<file path="src/rtl/ahb_dma_ch_rr_arb.sv">
// ---------------------------------------------------------------------------
// ahb_dma_ch_rr_arb
// Channel arbiter that sits after the DMA priority encoder. It picks one
// requesting channel whose programmed priority equals the encoder's registered
// highest priority. Equal-priority channels are served round-robin. The grant
// is held through a req/ack/done handshake with the transfer engine, and the
// rotation pointer moves only when a transfer completes.
//
// Ports
//   clk, rst_n  : clock and asynchronous active-low reset
//   valid       : per-channel request (enabled and pending)
//   pri_ch      : packed per-channel priority, channel k at [3k+2:3k]
//   pri_out     : registered highest valid priority from the encoder
//   de_ack      : engine accepted the granted channel (1-cycle pulse)
//   de_done     : engine finished the granted transfer (1-cycle pulse)
//   ch_req      : request to the engine; ch_sel is valid while high
//   ch_sel      : granted channel index
//   ch_gnt      : one-hot grant, zero when no grant is held
//   arb_busy    : high in every state except IDLE
// ---------------------------------------------------------------------------
module ahb_dma_ch_rr_arb #(
  parameter logic [1:0] PRI_SEL        = 2'd2,
  parameter int         CHANNEL_NUMBER = 12,
  parameter int         CH_W           = 4
) (
  input  logic                        clk,
  input  logic                        rst_n,
  input  logic [CHANNEL_NUMBER-1:0]   valid,
  input  logic [3*CHANNEL_NUMBER-1:0] pri_ch,
  input  logic [2:0]                  pri_out,
  input  logic                        de_ack,
  input  logic                        de_done,
  output logic                        ch_req,
  output logic [CH_W-1:0]             ch_sel,
  output logic [CHANNEL_NUMBER-1:0]   ch_gnt,
  output logic                        arb_busy
);

  typedef enum logic [2:0] {
    IDLE   = 3'd0,
    SETTLE = 3'd1,
    ARB    = 3'd2,
    REQ    = 3'd3,
    BUSY   = 3'd4
  } state_t;

  // Priority bits that are significant for the configured encoder width.
  localparam logic [2:0] PRI_MASK = (PRI_SEL == 2'd0) ? 3'b001 :
                                    (PRI_SEL == 2'd1) ? 3'b011 : 3'b111;
  // Reset pointer makes channel 0 the first one searched.
  localparam logic [CH_W-1:0] LAST_RST = CH_W'(CHANNEL_NUMBER - 1);

  state_t                      state_r, state_nxt_s;
  logic [CH_W-1:0]             last_r, last_nxt_s;
  logic                        ch_req_r, ch_req_nxt_s;
  logic [CH_W-1:0]             ch_sel_r, ch_sel_nxt_s;
  logic [CHANNEL_NUMBER-1:0]   ch_gnt_r, ch_gnt_nxt_s;
  logic                        arb_busy_r, arb_busy_nxt_s;
  logic [CHANNEL_NUMBER-1:0]   match_s;
  logic                        hit_s;
  logic [CH_W-1:0]             hit_idx_s;
  logic [CH_W-1:0]             idx_w_s;
  int                          idx_s;

  assign ch_req   = ch_req_r;
  assign ch_sel   = ch_sel_r;
  assign ch_gnt   = ch_gnt_r;
  assign arb_busy = arb_busy_r;

  // Channels that request at exactly the encoder's current priority.
  always_comb begin
    match_s = '0;
    for (int k = 0; k < CHANNEL_NUMBER; k++) begin
      match_s[k] = valid[k] && ((pri_ch[3*k +: 3] & PRI_MASK) == pri_out);
    end
  end

  // Round-robin search: first match at or after last+1, wrapping to 0.
  always_comb begin
    hit_s     = 1'b0;
    hit_idx_s = '0;
    idx_s     = 0;
    idx_w_s   = '0;
    for (int i = 0; i < CHANNEL_NUMBER; i++) begin
      idx_s = int'(last_r) + 32'sd1 + i;
      // last_r never exceeds CHANNEL_NUMBER-1, so one wrap is sufficient
      if (idx_s >= CHANNEL_NUMBER) begin
        idx_s = idx_s - CHANNEL_NUMBER;
      end else begin
        idx_s = idx_s;
      end
      idx_w_s = CH_W'(idx_s);
      if (!hit_s && match_s[idx_w_s]) begin
        hit_s     = 1'b1;
        hit_idx_s = idx_w_s;
      end else begin
        hit_s     = hit_s;
      end
    end
  end

  // State register.
  always_ff @(posedge clk or negedge rst_n) begin
    if (!rst_n) begin
      state_r <= IDLE;
    end else begin
      state_r <= state_nxt_s;
    end
  end

  // Next-state decode.
  always_comb begin
    state_nxt_s = state_r;
    case (state_r)
      IDLE: begin
        if (|valid) state_nxt_s = SETTLE;
        else        state_nxt_s = IDLE;
      end
      SETTLE: state_nxt_s = ARB;
      ARB: begin
        if (hit_s) state_nxt_s = REQ;
        else       state_nxt_s = IDLE;
      end
      REQ: begin
        // ack wins over a simultaneous request withdrawal
        if (de_ack)                 state_nxt_s = BUSY;
        else if (!valid[ch_sel_r])  state_nxt_s = IDLE;
        else                        state_nxt_s = REQ;
      end
      BUSY: begin
        if (de_done) state_nxt_s = IDLE;
        else         state_nxt_s = BUSY;
      end
      default: state_nxt_s = IDLE;
    endcase
  end

  // Next values of the registered outputs and the rotation pointer.
  always_comb begin
    ch_req_nxt_s   = ch_req_r;
    ch_sel_nxt_s   = ch_sel_r;
    ch_gnt_nxt_s   = ch_gnt_r;
    last_nxt_s     = last_r;
    arb_busy_nxt_s = (state_nxt_s != IDLE);
    case (state_r)
      ARB: begin
        if (hit_s) begin
          ch_req_nxt_s = 1'b1;
          ch_sel_nxt_s = hit_idx_s;
          ch_gnt_nxt_s = {{(CHANNEL_NUMBER-1){1'b0}}, 1'b1} << hit_idx_s;
        end else begin
          ch_req_nxt_s = ch_req_r;
        end
      end
      REQ: begin
        if (de_ack) begin
          ch_req_nxt_s = 1'b0;
        end else if (!valid[ch_sel_r]) begin
          // aborted grant: pointer stays so the channel is not skipped
          ch_req_nxt_s = 1'b0;
          ch_gnt_nxt_s = '0;
        end else begin
          ch_req_nxt_s = 1'b1;
        end
      end
      BUSY: begin
        if (de_done) begin
          ch_gnt_nxt_s = '0;
          last_nxt_s   = ch_sel_r;
        end else begin
          ch_gnt_nxt_s = ch_gnt_r;
        end
      end
      default: begin
        ch_req_nxt_s = ch_req_r;
      end
    endcase
  end

  // Output and pointer registers.
  always_ff @(posedge clk or negedge rst_n) begin
    if (!rst_n) begin
      ch_req_r   <= 1'b0;
      ch_sel_r   <= '0;
      ch_gnt_r   <= '0;
      arb_busy_r <= 1'b0;
      last_r     <= LAST_RST;
    end else begin
      ch_req_r   <= ch_req_nxt_s;
      ch_sel_r   <= ch_sel_nxt_s;
      ch_gnt_r   <= ch_gnt_nxt_s;
      arb_busy_r <= arb_busy_nxt_s;
      last_r     <= last_nxt_s;
    end
  end

endmodule
</file>
<file path="config.mk">
export PLATFORM = ihp-sg13g2
export DESIGN_NAME = ahb_dma_ch_rr_arb
export DESIGN_NICKNAME = d
export VERILOG_FILES = /design/src/rtl/ahb_dma_ch_rr_arb.sv
export SDC_FILE = /design/constraint.sdc
export NUM_CORES = 1
export LEC_CHECK = 0
export BUFFER_PORTS_ARGS = -buffer_cell sg13g2_buf_2
export CAP_MARGIN = 40
export CORE_MARGIN = 20
export CORE_UTILIZATION = 54
export DETAILED_ROUTE_END_ITERATION = 10
export GPL_ROUTABILITY_DRIVEN = 1
export PLACE_DENSITY = 0.79
export SYNTH_ARGS = -nofsm -noshare
export SYNTH_HDL_FRONTEND = slang
export SYNTH_SLANG_ARGS = --single-unit
</file>
<file path="constraint.sdc">
create_clock -name clk -period 2.56 [get_ports clk]
set_input_delay 0.768 -clock clk [delete_from_list [all_inputs] [get_ports clk]]
set_output_delay 0.768 -clock clk [all_outputs]
set_load 0.02 [all_outputs]
</file>
==> results_dict.tcl <==
set metrics [dict create \
    tritoncts.num_buffers 5 \
    synth.net_count 611 \
    well_tap_count 0 \
    ys_seq_elements 25 \
    cts_tree "built" \
    post_synth.cell_area_avg_um2 12.8 \
    layout_commonest_cell "buf_1" \
    power.density_cell_area_nw_per_um2 461 \
    netSwitchingFraction 0.469 \
    netlist_area_um2 7100 \
    max-vdd-ir-drop_mv 11.0 \
    worstSetupEndpointType "flop" \
    most-common-layout-cells "207 x buf_1, 100 x buf_2, 58 x o21ai_1, 50 x nand2_1, 48 x nor2_1" \
    die_h_um 155 \
    design.die.area_um2 23900 \
    post-place-cells 786 \
    fanout_violations 0 \
    final_period_minus_worst_setup_slack_ns 2.81 \
    detailroute.via_count 5821 \
    maxCapViolations 0 \
    power.share.sequential 0.199 \
    timing.clock.skew_ns 0.00421 \
    timing.slew.headroom 0.860 \
    clock_transition_at_the_registers_of_the_reported_paths_ns 0.04 \
    synth_largest_type_area_fraction 0.173 \
    multi_input_comb_area_um2 5230 \
    cts_root_buffer "buf_4" \
    yosys_warnings 1 \
    clock_power_share 0.035 \
    cellLeakagePower_uw 0.260 \
    hold_violations 0 \
    sum_of_metal4_wire_segment_lengths_after_detailed_routing_um 3510 \
    place_hpwl_um 18700 \
    metal3WireLength_um 8640 \
    grt_pass1_vias 5147 \
    num-fill-cells 573 \
    num_rows 29 \
    synthFlopType "dfrbpq_1" \
    final_antenna_net_count 0 \
    portBuffers 72 \
    grt.overflow.total 0 \
    power.switching_uw 2040 \
    fraction_of_the_yosys_area_taken_by_sequential_cells 0.173 \
    cp_data_arrival_time_ns 2.86 \
    drt_pre_antenna_iters 5 \
    post-route-cell-area_um2 9440 \
    detail_route.wirelength.metal2_um 10500 \
    power.combinational.fraction 0.766 \
    synth.area.top_cells "dfrbpq_1 17%, o21ai_1 7.4%, mux4_1 7.0%" \
    grt_pass1_wl_um 34500 \
    tightestPinTransition_ns 0.350 \
    post_cts_hold_buffer_count 0 \
    finalNetCount 886 \
    globalRouteTotalUtil 0.125 \
    run_status "finished, violations left" \
    area.growth.synth_to_final_pct 32.9 \
    largest_net_degree_at_the_start_of_global_routing 9 \
    routed_wire_length_per_instance_um 27.5 \
    register_area_um2 1220 \
    critical_path_required_time_ns 2.62 \
    critical_path.startpoint_type "primary input" \
    cts_h_tree_depth 2 \
    clk-insertion-delay-late_ns 0.19 \
    rsz0062_at_grt "yes" \
    timing.setup.critical_path_class "in -> reg" \
    diodes_inserted 0 \
    synth_cells 556 \
    core_area_um2 12500 \
    post_layout_nonfiller_instances 832 \
    antenna_found_initial 0 \
    yosys.area.top_type "dfrbpq_1" \
    avgViaCountPerCell 7.00 \
    post_route_cells_drive_above_1_share 0.172 \
    path_max_fanout 4 \
    final_max_slew_viol_count 0 \
    min-delay-path-class "reg -> reg" \
    detailed_place.area_um2 8760 \
    core_util_final 0.754 \
    numClockSinks 25 \
    violations_in_the_final_reports "negative setup slack" \
    power_report.internal_total_uw 2310 \
    place_congestion 0.538 \
    finalSetupViolations 20 \
    io_pins 73 \
    route.detailed.drc 0 \
    clockBufferDepth 2 \
    post_layout_worst_setup_margin_ns -0.246 \
    drt_iter0_drc 649 \
    die_width_um 155 \
    hold-worst-slack_ns 0.290 \
    fin_crit_sh 1.10 \
    ys_types 34 \
    floorplan.initialDensity 0.567 \
    fmax_mhz 356 \
    totalWireLength_um 22900 \
]
==> layout make-up <==
cell class              count  area share
inverters                  11     0.00634
multi-input cells         467       0.554
clock inverters             3     0.00173
flip-flops and latches     25       0.130
clock buffers               5     0.00769
repair buffers            321       0.300
==> worst max-delay path, stage by stage <==
cell and delay (ns):
buf_16 0.06, buf_2 0.10, xnor2_1 0.14, buf_1 0.10
nand4_1 0.24, nand2_1 0.14, a221oi_1 0.11, buf_2 0.13
buf_1 0.09, a21o_1 0.12, buf_1 0.07, nand3_1 0.06
a21o_1 0.09, nand3_1 0.10, a221oi_1 0.19, nand3_1 0.13
buf_4 0.12, o21ai_1 0.10
==> stage by stage <==
stage / TNS (ns) / power (µW) / setup WS, ns
detailed placement: -9.77 / 3810 / -0.586
global placement: -6.88 / 3680 / -0.413
finish: -3.78 / 4350 / -0.246
floorplan: -1.30 / 2870 / -0.130
global route: -6.05 / 4610 / -0.364
CTS: -1.65 / 4140 / -0.153
==> final timing paths <==
| kind | start | to | slack [ns] | cells after the start |
|---|---|---|---|---|
| setup / recovery | pri_out[2] | ch_gnt[3]$_DFFE_PN0P_ | -0.25 | 18 |
| hold / removal | ch_gnt[7]$_DFFE_PN0P_ | ch_gnt[7]$_DFFE_PN0P_ | 0.29 | 2 |
| setup reg to reg | last_r[3]$_DFFE_PN1P_ | ch_gnt[6]$_DFFE_PN0P_ | 0.04 | 13 |
| hold reg to reg | ch_gnt[7]$_DFFE_PN0P_ | ch_gnt[7]$_DFFE_PN0P_ | 0.29 | 2 |
| max in group asynchronous | rst_n | ch_gnt[6]$_DFFE_PN0P_ | 1.25 | 3 |
| min in group asynchronous | rst_n | state_r[0]$_DFF_PN0_ | 0.81 | 1 |
==> power by group through the flow <==
stage / logic, µW / registers [µW] / clock network, µW
final: 3340 / 864 / 154
after global routing: 3560 / 876 / 170
after CTS: 3120 / 862 / 158
after detailed placement: 2950 / 866 / 0
after global placement: 2820 / 862 / 0
after floorplan: 2000 / 870 / 0
==> registers in the layout, summed over array words and instances, names as in the netlist <==
name	flops
arb_busy	1
ch_gnt	12
ch_req	1
ch_sel	4
last_r	4
state_r	3
==> repair_timing <==
action,4_1_cts,5_1_grt
endpoints found under the setup margin,20,20
setup buffers,23,20
resized for setup,30,9
pin swaps,52,36
==> cells by family (layout without fill, tap and decap cells) <==
kind of cell,Yosys count,after routing,share of synthesized area
flops,25,25,0.173
compound gates,137,137,0.197
xor+xnor,40,40,0.0818
simple gates,272,272,0.363
buf+inv,64,340,0.103
mux,18,18,0.0826
==> routing by layer <==
layer / part of all wire / GRT usage
Metal5: 0.0087 / 0
Metal4: 0.15 / 0.0230
Metal3: 0.38 / 0.163
Metal2: 0.46 / 0.338
==> synthesized netlist by cell type (11+ instances only) <==
library cell   n
buf_1         23
a22oi_1       28
o21ai_1       58
and4_1        20
nor2b_1       15
dfrbpq_1      25
xnor2_1       34
and2_1        19
inv_1         11
nand2_1       52
a221oi_1      11
buf_2         22
a21oi_1       29
nor2_1        49
mux4_1        13
nand3_1       31
nand4_1       33
Power figures use the tool's default switching activity.
